### config.mk
export PLATFORM = asap7
export DESIGN_NAME = mult4u_dmr_sched_flat
export DESIGN_NICKNAME = d
export VERILOG_FILES = /design/src/rtl/mult4u_dmr_sched_if.sv /design/src/rtl/mult4u_dmr_sched.sv /design/src/flat_wrapper.sv
export SDC_FILE = /design/constraint.sdc
export NUM_CORES = 1
export LEC_CHECK = 0
export BUFFER_PORTS_ARGS = -buffer_cell BUFx2_ASAP7_75t_R
export CORE_MARGIN = 1
export CORE_UTILIZATION = 56
export CORNER = BC
export DETAILED_ROUTE_END_ITERATION = 7
export GPL_ROUTABILITY_DRIVEN = 0
export MAX_ROUTING_LAYER = M5
export PLACE_DENSITY = 0.82
export SLEW_MARGIN = 20
export SYNTH_ARGS = -nofsm -noshare
export SYNTH_HDL_FRONTEND = slang
export SYNTH_SLANG_ARGS = --single-unit
### constraint.sdc
# times in ps, capacitances in fF
create_clock -name clk -period 230 [get_ports clk]
set_clock_uncertainty 15 [all_clocks]
set_input_delay 23 -clock clk [delete_from_list [all_inputs] [get_ports clk]]
set_output_delay 23 -clock clk [all_outputs]
set_load 10 [all_outputs]
### src/rtl/mult4u_dmr_sched_if.sv
// Request, response and multiplier signal bundle for mult4u_dmr_sched.
// master: requesters, response consumer and multiplier side; slave: the scheduler.
interface mult4u_dmr_sched_if #(
    parameter int CNT_W = 8
);
    logic [1:0]       req_valid;
    logic [3:0]       req_a0;
    logic [3:0]       req_b0;
    logic [3:0]       req_a1;
    logic [3:0]       req_b1;
    logic [1:0]       req_ready;
    logic [3:0]       mul_a;
    logic [3:0]       mul_b;
    logic [7:0]       mul_p;
    logic             resp_valid;
    logic             resp_ready;
    logic             resp_id;
    logic [7:0]       resp_p;
    logic             resp_err;
    logic [CNT_W-1:0] mis_cnt;

    modport master (
        output req_valid, req_a0, req_b0, req_a1, req_b1,
        input  req_ready,
        input  mul_a, mul_b,
        output mul_p,
        input  resp_valid,
        output resp_ready,
        input  resp_id, resp_p, resp_err, mis_cnt
    );

    modport slave (
        input  req_valid, req_a0, req_b0, req_a1, req_b1,
        output req_ready,
        output mul_a, mul_b,
        input  mul_p,
        output resp_valid,
        input  resp_ready,
        output resp_id, resp_p, resp_err, mis_cnt
    );
endinterface

### src/rtl/mult4u_dmr_sched.sv
// Time-redundant scheduler sharing one 4x4 unsigned multiplier between two requesters.
// Optional macro MULT4U_SCHED_SWAP_EN: second run of each pair uses swapped operands.
module mult4u_dmr_sched #(
    parameter int MAX_RETRY = 2,
    parameter int CNT_W     = 8
) (
    input  logic              clk,
    input  logic              rst_n,
    mult4u_dmr_sched_if.slave bus
);
    typedef enum logic [1:0] {
        IDLE = 2'd0,
        RUN1 = 2'd1,
        RUN2 = 2'd2,
        RESP = 2'd3
    } state_t;

    localparam logic [1:0]       RETRY_LIM = 2'(MAX_RETRY);
    localparam logic [CNT_W-1:0] CNT_ONE   = CNT_W'(1);

    state_t           state_q, state_d;
    logic             rr_last_q, rr_last_d;
    logic             id_q, id_d;
    logic [3:0]       a_q, a_d;
    logic [3:0]       b_q, b_d;
    logic [3:0]       mul_a_q, mul_a_d;
    logic [3:0]       mul_b_q, mul_b_d;
    logic [7:0]       p1_q, p1_d;
    logic [7:0]       resp_p_q, resp_p_d;
    logic             resp_err_q, resp_err_d;
    logic [1:0]       retry_q, retry_d;
    logic [CNT_W-1:0] mis_cnt_q, mis_cnt_d;

    logic [1:0]       grant;
    logic             xfer;
    logic             gnt_id;
    logic             mismatch;
    logic             retry_ok;

    // rr_last_q remembers the last served requester; a tie goes to the other one.
    always_comb begin
        grant = 2'b00;
        if (rst_n && state_q == IDLE) begin
            case (bus.req_valid)
                2'b01:   grant = 2'b01;
                2'b10:   grant = 2'b10;
                2'b11:   grant = rr_last_q ? 2'b01 : 2'b10;
                default: grant = 2'b00;
            endcase
        end
    end

    assign xfer     = |grant;
    assign gnt_id   = grant[1];
    assign mismatch = (bus.mul_p != p1_q);
    assign retry_ok = (retry_q < RETRY_LIM);

    always_ff @(posedge clk or negedge rst_n) begin
        if (!rst_n) begin
            state_q <= IDLE;
        end else begin
            state_q <= state_d;
        end
    end

    always_comb begin
        state_d = state_q;
        case (state_q)
            IDLE: if (xfer) state_d = RUN1;
            RUN1: state_d = RUN2;
            RUN2: state_d = (mismatch && retry_ok) ? RUN1 : RESP;
            RESP: if (bus.resp_ready) state_d = IDLE;
            default: state_d = IDLE;
        endcase
    end

    always_comb begin
        rr_last_d  = rr_last_q;
        id_d       = id_q;
        a_d        = a_q;
        b_d        = b_q;
        mul_a_d    = mul_a_q;
        mul_b_d    = mul_b_q;
        p1_d       = p1_q;
        resp_p_d   = resp_p_q;
        resp_err_d = resp_err_q;
        retry_d    = retry_q;
        mis_cnt_d  = mis_cnt_q;
        case (state_q)
            IDLE: begin
                if (xfer) begin
                    rr_last_d = gnt_id;
                    id_d      = gnt_id;
                    a_d       = gnt_id ? bus.req_a1 : bus.req_a0;
                    b_d       = gnt_id ? bus.req_b1 : bus.req_b0;
                    mul_a_d   = gnt_id ? bus.req_a1 : bus.req_a0;
                    mul_b_d   = gnt_id ? bus.req_b1 : bus.req_b0;
                    retry_d   = 2'd0;
                end
            end
            RUN1: begin
                p1_d = bus.mul_p;
`ifdef MULT4U_SCHED_SWAP_EN
                mul_a_d = b_q;
                mul_b_d = a_q;
`else
                mul_a_d = a_q;
                mul_b_d = b_q;
`endif
            end
            RUN2: begin
                if (mismatch) begin
                    if (mis_cnt_q != '1) begin
                        mis_cnt_d = mis_cnt_q + CNT_ONE;
                    end
                    if (retry_ok) begin
                        retry_d = retry_q + 2'd1;
                        mul_a_d = a_q;
                        mul_b_d = b_q;
                    end else begin
                        resp_p_d   = p1_q;
                        resp_err_d = 1'b1;
                    end
                end else begin
                    resp_p_d   = p1_q;
                    resp_err_d = 1'b0;
                end
            end
            default: begin
            end
        endcase
    end

    always_ff @(posedge clk or negedge rst_n) begin
        if (!rst_n) begin
            rr_last_q  <= 1'b1;
            id_q       <= 1'b0;
            a_q        <= 4'd0;
            b_q        <= 4'd0;
            mul_a_q    <= 4'd0;
            mul_b_q    <= 4'd0;
            p1_q       <= 8'd0;
            resp_p_q   <= 8'd0;
            resp_err_q <= 1'b0;
            retry_q    <= 2'd0;
            mis_cnt_q  <= '0;
        end else begin
            rr_last_q  <= rr_last_d;
            id_q       <= id_d;
            a_q        <= a_d;
            b_q        <= b_d;
            mul_a_q    <= mul_a_d;
            mul_b_q    <= mul_b_d;
            p1_q       <= p1_d;
            resp_p_q   <= resp_p_d;
            resp_err_q <= resp_err_d;
            retry_q    <= retry_d;
            mis_cnt_q  <= mis_cnt_d;
        end
    end

    always_comb begin
        bus.req_ready  = grant;
        bus.resp_valid = (state_q == RESP);
        bus.resp_id    = id_q;
        bus.resp_p     = resp_p_q;
        bus.resp_err   = resp_err_q;
        bus.mul_a      = mul_a_q;
        bus.mul_b      = mul_b_q;
        bus.mis_cnt    = mis_cnt_q;
    end
endmodule

### src/flat_wrapper.sv
// flat-port wrapper written by rule: the top's interface ports become plain ports
module mult4u_dmr_sched_flat 
#(
    parameter int MAX_RETRY = 2,
    parameter int CNT_W     = 8
)
  (clk, rst_n, bus_req_valid, bus_req_a0, bus_req_b0, bus_req_a1, bus_req_b1, bus_req_ready, bus_mul_a, bus_mul_b, bus_mul_p, bus_resp_valid, bus_resp_ready, bus_resp_id, bus_resp_p, bus_resp_err, bus_mis_cnt);
  mult4u_dmr_sched_if #(.CNT_W(CNT_W)) bus_i ();
  input  logic clk;
  input  logic rst_n;
  input wire logic [$bits(bus_i.req_valid)-1:0] bus_req_valid;
  input wire logic [$bits(bus_i.req_a0)-1:0] bus_req_a0;
  input wire logic [$bits(bus_i.req_b0)-1:0] bus_req_b0;
  input wire logic [$bits(bus_i.req_a1)-1:0] bus_req_a1;
  input wire logic [$bits(bus_i.req_b1)-1:0] bus_req_b1;
  output wire logic [$bits(bus_i.req_ready)-1:0] bus_req_ready;
  output wire logic [$bits(bus_i.mul_a)-1:0] bus_mul_a;
  output wire logic [$bits(bus_i.mul_b)-1:0] bus_mul_b;
  input wire logic [$bits(bus_i.mul_p)-1:0] bus_mul_p;
  output wire logic [$bits(bus_i.resp_valid)-1:0] bus_resp_valid;
  input wire logic [$bits(bus_i.resp_ready)-1:0] bus_resp_ready;
  output wire logic [$bits(bus_i.resp_id)-1:0] bus_resp_id;
  output wire logic [$bits(bus_i.resp_p)-1:0] bus_resp_p;
  output wire logic [$bits(bus_i.resp_err)-1:0] bus_resp_err;
  output wire logic [$bits(bus_i.mis_cnt)-1:0] bus_mis_cnt;
  assign bus_i.req_valid = bus_req_valid;
  assign bus_i.req_a0 = bus_req_a0;
  assign bus_i.req_b0 = bus_req_b0;
  assign bus_i.req_a1 = bus_req_a1;
  assign bus_i.req_b1 = bus_req_b1;
  assign bus_req_ready = bus_i.req_ready;
  assign bus_mul_a = bus_i.mul_a;
  assign bus_mul_b = bus_i.mul_b;
  assign bus_i.mul_p = bus_mul_p;
  assign bus_resp_valid = bus_i.resp_valid;
  assign bus_i.resp_ready = bus_resp_ready;
  assign bus_resp_id = bus_i.resp_id;
  assign bus_resp_p = bus_i.resp_p;
  assign bus_resp_err = bus_i.resp_err;
  assign bus_mis_cnt = bus_i.mis_cnt;
  mult4u_dmr_sched #(.MAX_RETRY(MAX_RETRY), .CNT_W(CNT_W)) u_core (.clk(clk), .rst_n(rst_n), .bus(bus_i));
endmodule
==> results.ini, run 1 <==
[floorplanning]
row_count = 30
initial_core_util = 0.579
die_w_um = 10.3
io_pins = 58
fp.dieH_um = 10.3
core-area_um2 = 66.5
die_area_um2 = 106

[sta]
report.final.slew_viol_count = 0
min_period_ps = 226
maxClockFrequency_mhz = 4420
hold_violations = 0
slew_headroom = 0.641
worst_pin_slew_ps = 115
setup_viol = 0
rsz0062_at_grt = false
setup_tns_ps = 0
finalCritPeriodShare = 0.984

[synthesis]
synth_top_area_cell = DFFASRHQNx1
synth_cell_types = 34
seq_area_frac_synth = 0.463
ys_top_cells_by_area = DFFASRHQNx1, OAI21x1, AOI21x1, OA21x2, INVx1
synth_top_area_frac = 0.463
synth_ff_type = DFFASRHQNx1
syn_area_um2 = 38.5
synth_commonest_cells = DFFASRHQNx1, INVx1, OAI21x1
ys_async_sr_fraction = 1.00
ys_warn_count = 1
synth-seq-cells = 47
synth.avg_cell_area_um2 = 0.149
synth.most_common_cell = DFFASRHQNx1
syn_inst = 259

[global_routing]
grt_pass1_vias = 2675
overflow = 0
grt_pass1_wl_mm = 1.18
track_usage = 0.108
grt_max_degree = 48

[final_layout]
final_area_um2 = 50.6
fillCellCount = 319
drive_above_1_share = 0.396
register_area_um2 = 17.8
antenna_cells = 0
final_nets = 445
syn_to_final_growth_pct = 31.6
multi_input_area_um2 = 17.6

[power]
max-vdd-ir-drop_mv = 10.5
pwr_density_cell_mw_per_mm2 = 40800
power_leakage_nw = 24.4

[routing]
route.m4.wl_um = 54
remaining_drc_errors = 0
antenna_left = 0
firstDrtPassIters = 3
m2_length_um = 247
routed_wl_um = 693
wl_per_cell_um = 1.45
vias_per_cell = 5.89
dr_wl_m3_um = 352
via_count = 2810
drtIter0Drc = 33
routed.top_layer = M5

[cts]
cts-root-buf = BUFx2
clkLatencyLatePin_ps = 41
numCtsBuffers = 5
cts_tree = built
clockBufferDepth = 2
cts_htree_levels = 2
clock_sinks = 47
path_clk_slew_ps = 29

[worst_setup_path]
crit_cells = 5
crit_fanout = 10
r2r_slack_ps = 4
crit_path_start = u_core.p1_q[5]$_DFFE_PN0P_
critPathMaxStageDelay_ps = 58
start_kind = flop
reg2reg_to = u_core.state_q[1]$_DFFE_PN0P_
cp_top_family = simple AND/OR/NAND/NOR gates
crit_required_ps = 244
crit_end = u_core.state_q[1]$_DFFE_PN0P_
crit_chain = XNOR2x1 -> OR4x1 -> OA21x2 -> NOR2x2 -> AO21x2
cpMaxStageDelayCell = DFFASRHQNx1
cp.arrival_ps = 240
crit_buf_inv = 0
crit_type = flop to flop
end_kind = flop
r2r-start = u_core.p1_q[5]$_DFFE_PN0P_
reg2regPathDepth = 5

[outcome]
status = finished clean

[min_path]
hold_class = input port to flop

[place]
hpwl_um = 516
place_area_um2 = 46.2
io_buffers = 57

[job]
maxCapViolations = 0

## kinds of logic after synthesis
logic type | share of synthesized area
xor+xnor | 0.0569
buf+inv | 0.0777
compound gates | 0.264
other cells | 0.00114
flops | 0.463
simple gates | 0.137
## worst min-delay path, delay by kind of cell
| kind | cells | cell delay, ps |
|---|---|---|
| AOI/OAI and AO/OA | 2 | 31 |
| buffers and inverters | 2 | 18 |
## how the worst min path moves through the flow
stage,start,endpoint,slack (ps),cells past startpoint
floorplan,rst_n,u_core.rr_last_q$_DFFE_PN1P_,-18,0
global placement,bus_resp_ready,u_core.state_q[0]$_DFFE_PN0P_,18,2
detailed placement,bus_resp_ready,u_core.state_q[0]$_DFFE_PN0P_,17,2
CTS,rst_n,u_core.state_q[0]$_DFFE_PN0P_,0.1,2
global route,bus_req_valid[1],u_core.bus.resp_id$_DFFE_PN0P_,0.4,4
finish,bus_req_valid[1],u_core.rr_last_q$_DFFE_PN1P_,1,4
## registers in the layout, indices dropped and copies added, names as in the netlist
signal and cells:
u_core.bus.mis_cnt 8, u_core.bus.resp_p 8, u_core.p1_q 8, u_core.a_q 4, u_core.b_q 4, u_core.bus.mul_a 4, u_core.bus.mul_b 4, u_core.retry_q 2
u_core.state_q 2, u_core.bus.resp_err 1, u_core.bus.resp_id 1, u_core.rr_last_q 1
## layout by cell type (no fill, tap or decap), types with 2 or more instances in the layout
cell type,instances
TIEHIx1,47
AO21x1,18
AO21x2,2
OR4x1,5
INVx1,40
DFFASRHQNx1,47
AND4x1,2
OR5x1,2
BUFx2,106
AND2x2,6
AOI21x1,17
XNOR2x1,7
NAND2x1,19
OA211x2,2
AO22x1,8
OR3x1,3
OA21x2,19
NOR2x1,12
OAI21x1,21
BUFx8,2
BUFx3,13
BUFx6f,2
XNOR2x2,5
## per-layer routing
| layer | vias to the layer above | GRT usage |
|---|---|---|
| M1 | 1108 | - |
| M2 | 1501 | 0.178 |
| M3 | 158 | 0.168 |
| M4 | 43 | 0.0243 |
| M5 | 0 | 0.0347 |
| M6 | 0 | - |
| M7 | - | - |
## stage by stage
| stage | worst slack [ps] | total power [mW] | hold WS, ps | util | std cells |
|---|---|---|---|---|---|
| 6_report | 3.67 | 2.07 | 1.11 | 0.761 | 477 |
| 5_1_grt | 0.0769 | 2.13 | 0.409 | 0.761 | 477 |
| 4_1_cts | 2.77 | 2.06 | 0.114 | 0.758 | 475 |
| 3_5_place_dp | 6.78 | 1.86 | 17.2 | 0.695 | 421 |
| 3_3_place_gp | 11.6 | 1.84 | 17.7 | 0.695 | 421 |
| 2_1_floorplan | 18.2 | 1.67 | -17.8 | - | 305 |
## power breakdown
| group | internal, mW | switching, mW | leakage [nW] |
|---|---|---|---|
| Clock | 0.0742 | 0.0941 | 0.565 |
| Combinational | 0.505 | 0.743 | 18.2 |
| Sequential | 0.526 | 0.124 | 5.60 |
## repair_timing
item,in CTS,in global routing
setup endpoints to repair,2,9
cloned,0,0
gates resized for setup,1,1
pin swaps,0,1
hold buffers,44,1
setup buffers,2,1
endpoints found under the hold margin,28,8
## final cells by class
| cell class | instances | area share |
|---|---|---|
| inverters | 42 | 0.0372 |
| clock buffers | 8 | 0.0156 |
| repair buffers | 115 | 0.172 |
| multi-input cells | 158 | 0.348 |
| flip-flops and latches | 47 | 0.352 |
| well taps | 60 | 0.0346 |
| tie cells | 47 | 0.0406 |
(Power assumes the default switching activity.)
==> inputs of run 2 (changes only) <==
HOLD_SLACK_MARGIN = 2.0   (was not set)
==> results.ini, run 2 (same netlist as run 1, synthesis figures left out) <==
[sta]
maxClockFrequency_mhz = 4400
finalCritPeriodShare = 0.989
setup_viol = 0
holdWs_ps = 3.91
report.final.slew_viol_count = 0
slew_headroom = 0.631
worst_pin_slew_ps = 118
hold_violations = 0
min_period_ps = 227

[routing]
routed_wl_um = 715
route.m4.wl_um = 59
firstDrtPassIters = 3
vias_per_cell = 5.99
via_count = 2873
antenna_left = 0
drtIter0Drc = 40
remaining_drc_errors = 0
wl_per_cell_um = 1.49
dr_wl_m3_um = 369
m2_length_um = 247

[worst_setup_path]
crit_required_ps = 243
start_kind = flop
critPathMaxStageDelay_ps = 58
crit_chain = XNOR2x1 -> OR4x1 -> OA21x2 -> NOR2x2 -> AO21x2
cp.arrival_ps = 241
crit_type = flop to flop
cpMaxStageDelayCell = DFFASRHQNx1
end_kind = flop
crit_buf_inv = 0
cp_top_family = simple AND/OR/NAND/NOR gates
crit_fanout = 10

[power]
max-vdd-ir-drop_mv = 10.5
power_leakage_nw = 24.6
pwr_density_cell_mw_per_mm2 = 40900

[global_routing]
grt_pass1_vias = 2679
grt_max_degree = 48
grt_pass1_wl_mm = 1.19
track_usage = 0.110
overflow = 0

[final_layout]
drive_above_1_share = 0.400
final_nets = 448
layout_commonest_cell = BUFx2
antenna_cells = 0
syn_to_final_growth_pct = 32.3
final_area_um2 = 50.9
mostFrequentLayoutCells = BUFx2, DFFASRHQNx1, TIEHIx1

[floorplanning]
io_pins = 58
die_area_um2 = 106
core-area_um2 = 66.5
fp.dieH_um = 10.3
initial_core_util = 0.579
row_count = 30
die_w_um = 10.3

[outcome]
status = finished clean

[cts]
clockBufferDepth = 2
cts-root-buf = BUFx2
cts_htree_levels = 2
numCtsBuffers = 5
path_clk_slew_ps = 29
cts_tree = built
clkLatencyLatePin_ps = 41
clock_sinks = 47

[job]
maxCapViolations = 0

[place]
io_buffers = 57
hpwl_um = 516
place_area_um2 = 46.2

[min_path]
hold_class = input port to flop

==> run 2: cell types whose count changed in the layout (fill, tap and decap cells not counted) <==
| cell | before | now |
|---|---|---|
| BUFx3 | 13 | 15 |
| BUFx2 | 106 | 107 |
==> run 2: timing repair <==
action                                  4_1_cts  5_1_grt
gates resized for setup                       1        1
hold buffers                                 46        0
endpoints found under the hold margin        59        0
cloned                                        0        0
pin swaps                                     0        1
setup buffers                                 2        3
endpoints found under the setup margin        2        9
==> run 2: cell type report <==
class	count	area, µm²
tie cells	47	2.06
inverters	42	1.88
multi-input cells	158	17.6
fillers	315	15.6
well taps	60	1.75
flip-flops and latches	47	17.8
clock buffers	8	0.787
repair buffers	118	8.97
==> run 2: worst register-to-register path, stage by stage, from the launching register on <==
cell	delay [ps]
DFFASRHQNx1	58
XNOR2x1	22
OR4x1	37
OA21x2	34
NOR2x2	29
AO21x2	21
==> run 2: layer usage <==
metal / vias to the layer above / part of all wire / track usage
M1: 1115 / - / -
M7: - / 0 / -
M2: 1537 / 0.35 / 0.181
M3: 176 / 0.52 / 0.173
M6: 0 / 0 / -
M4: 45 / 0.083 / 0.0243
M5: 0 / 0.055 / 0.0347
==> run 2: path summary, 6_finish.rpt <==
check	start	cells past startpoint	endpoint	slack, ps
worst min-delay path	bus_mul_p[7]	4	u_core.p1_q[7]$_DFFE_PN0P_	4
worst max-delay path	u_core.p1_q[5]$_DFFE_PN0P_	5	u_core.state_q[1]$_DFFE_PN0P_	3
worst max register to register	u_core.p1_q[5]$_DFFE_PN0P_	5	u_core.state_q[1]$_DFFE_PN0P_	3
max in group asynchronous	rst_n	3	u_core.rr_last_q$_DFFE_PN1P_	148
min in group asynchronous	rst_n	3	u_core.state_q[0]$_DFFE_PN0P_	7
worst min register to register	u_core.rr_last_q$_DFFE_PN1P_	1	u_core.rr_last_q$_DFFE_PN1P_	24
==> run 2: per-stage QoR <==
| step | setup WS, ps | total power [mW] | std cells | utilization | setup TNS [ps] |
|---|---|---|---|---|---|
| after floorplan | 18.2 | 1.67 | 305 | - | 0 |
| after global placement | 11.6 | 1.84 | 421 | 0.695 | 0 |
| after detailed placement | 6.78 | 1.86 | 421 | 0.695 | 0 |
| after CTS | 2.77 | 2.06 | 477 | 0.760 | 0 |
| after global routing | -0.120 | 2.14 | 480 | 0.765 | -0.120 |
| final | 2.59 | 2.08 | 480 | 0.765 | 0 |
==> run 2: power breakdown <==
group          switching (mW)  internal, mW
clock                  0.0941        0.0742
combinational           0.748         0.513
sequential              0.123         0.526
total                   0.965          1.11
==> inputs of run 3 (changes only) <==
HOLD_SLACK_MARGIN = 12.0   (was 2.0)
==> results.ini, run 3 (same netlist as run 1, synthesis figures left out) <==
[worst_setup_path]
end_kind = flop
crit_chain = XNOR2x1 -> OR4x1 -> OR3x1 -> NAND2x2 -> OAI21x1
crit_type = flop to flop
start_kind = flop
cpMaxStageDelayCell = DFFASRHQNx1
crit_required_ps = 253
crit_buf_inv = 0
crit_fanout = 9
cp_top_family = simple AND/OR/NAND/NOR gates
cp.arrival_ps = 247
critPathMaxStageDelay_ps = 58

[floorplanning]
initial_core_util = 0.579
die_area_um2 = 106
die_w_um = 10.3
row_count = 30
core-area_um2 = 66.5
fp.dieH_um = 10.3
io_pins = 58

[sta]
hold_violations = 0
min_period_ps = 224
report.final.slew_viol_count = 0
setup_viol = 0
rsz0062_at_grt = false
finalCritPeriodShare = 0.974
slew_headroom = 0.643
setup_tns_ps = 0
maxClockFrequency_mhz = 4470
holdWs_ps = 14.3
worst_pin_slew_ps = 114

[power]
clkPwrFrac = 0.079
p_int_mw = 1.18
max-vdd-ir-drop_mv = 10.0
pwr_density_cell_mw_per_mm2 = 40600
power_leakage_nw = 26.3
comb_power_share = 0.623
swShare = 0.460
p_seq_frac = 0.298
switchingPower_mw = 1.00
total_power_mw = 2.18

[routing]
drtIter0Drc = 57
antenna_left = 0
via_count = 3171
remaining_drc_errors = 0
routed_wl_um = 836
wl_per_cell_um = 1.62
firstDrtPassIters = 4
vias_per_cell = 6.13

[cts]
clock_sinks = 47
clockBufferDepth = 2
cts_tree = built
clkLatencyLatePin_ps = 42
numCtsBuffers = 5
cts_htree_levels = 2
path_clk_slew_ps = 30
cts-root-buf = BUFx2

[final_layout]
mostFrequentLayoutCells = BUFx2, DFFASRHQNx1, TIEHIx1
post-route-util = 0.807
antenna_cells = 0
layout_commonest_cell = BUFx2
final_area_um2 = 53.6
drive_above_1_share = 0.449
syn_to_final_growth_pct = 39.4
final_nets = 485

[job]
maxCapViolations = 0

[global_routing]
grt_max_degree = 48
track_usage = 0.128
grt_pass1_wl_mm = 1.37
grt_pass1_vias = 2893
overflow = 0

[outcome]
status = finished clean

[min_path]
hold_class = input port to flop

[place]
io_buffers = 57
place_area_um2 = 46.2
hpwl_um = 516

[run 3: cell types whose count changed in the layout (fill, tap and decap cells not counted)]
cell	previous run	this run
BUFx3	15	16
BUFx4f	0	1
BUFx2	107	142
[run 3: layer usage]
metal,vias to the layer above,wire length [µm],GRT usage
M7,-,0,-
M6,0,0,-
M5,0,44,0.0393
M4,52,83,0.0251
M3,225,435,0.204
M2,1703,272,0.211
M1,1191,-,-
[run 3: worst register-to-register path, delay by kind of cell, from the launching register on]
family	cells	stage delay, ps
compound gates	1	10
xor+xnor	1	21
flops	1	58
simple gates	3	117
[run 3: power by group through the flow]
stage	clock (mW)	sequential (mW)	combinational, mW
floorplan	0	0.647	1.03
detailed placement	0	0.672	1.18
finish	0.172	0.649	1.36
global placement	0	0.669	1.17
CTS	0.171	0.651	1.31
global route	0.178	0.659	1.40
[run 3: final cells by class]
type	instances	area [µm²]
Tap cell	60	1.75
Fill cell	284	12.9
Timing Repair Buffer	155	11.7
Sequential cell	47	17.8
Multi-Input combinational cell	158	17.6
Tie cell	47	2.06
Inverter	42	1.88
Clock buffer	8	0.787
[run 3: worst paths after layout]
check                                              from                         endpoint  cells after the start  slack [ps]
setup / recovery             u_core.p1_q[4]$_DFFE_PN0P_  u_core.bus.mul_a[0]$_DFFE_PN0P_                      5           6
hold / removal                             bus_mul_p[7]       u_core.p1_q[7]$_DFFE_PN0P_                      5          14
setup reg to reg             u_core.p1_q[4]$_DFFE_PN0P_  u_core.bus.mul_a[0]$_DFFE_PN0P_                      5           6
hold reg to reg            u_core.rr_last_q$_DFFE_PN1P_     u_core.rr_last_q$_DFFE_PN1P_                      1          24
max in group asynchronous                         rst_n     u_core.rr_last_q$_DFFE_PN1P_                      4         138
min in group asynchronous                         rst_n       u_core.p1_q[1]$_DFFE_PN0P_                      4          17
[run 3: stage by stage]
stage | instances | setup slack (ps)
floorplan | 305 | 18.2
global placement | 421 | 11.6
detailed placement | 421 | 6.78
CTS | 511 | 2.77
global route | 517 | 0.577
finish | 517 | 6.06
[run 3: what timing repair did]
| action | 4_1_cts | 5_1_grt |
|---|---|---|
| hold buffers | 80 | 1 |
| resized for setup | 1 | 2 |
| setup buffers | 2 | 5 |
| pin swaps | 0 | 1 |
| setup endpoints to repair | 2 | 10 |
| endpoints found under the hold margin | 74 | 2 |
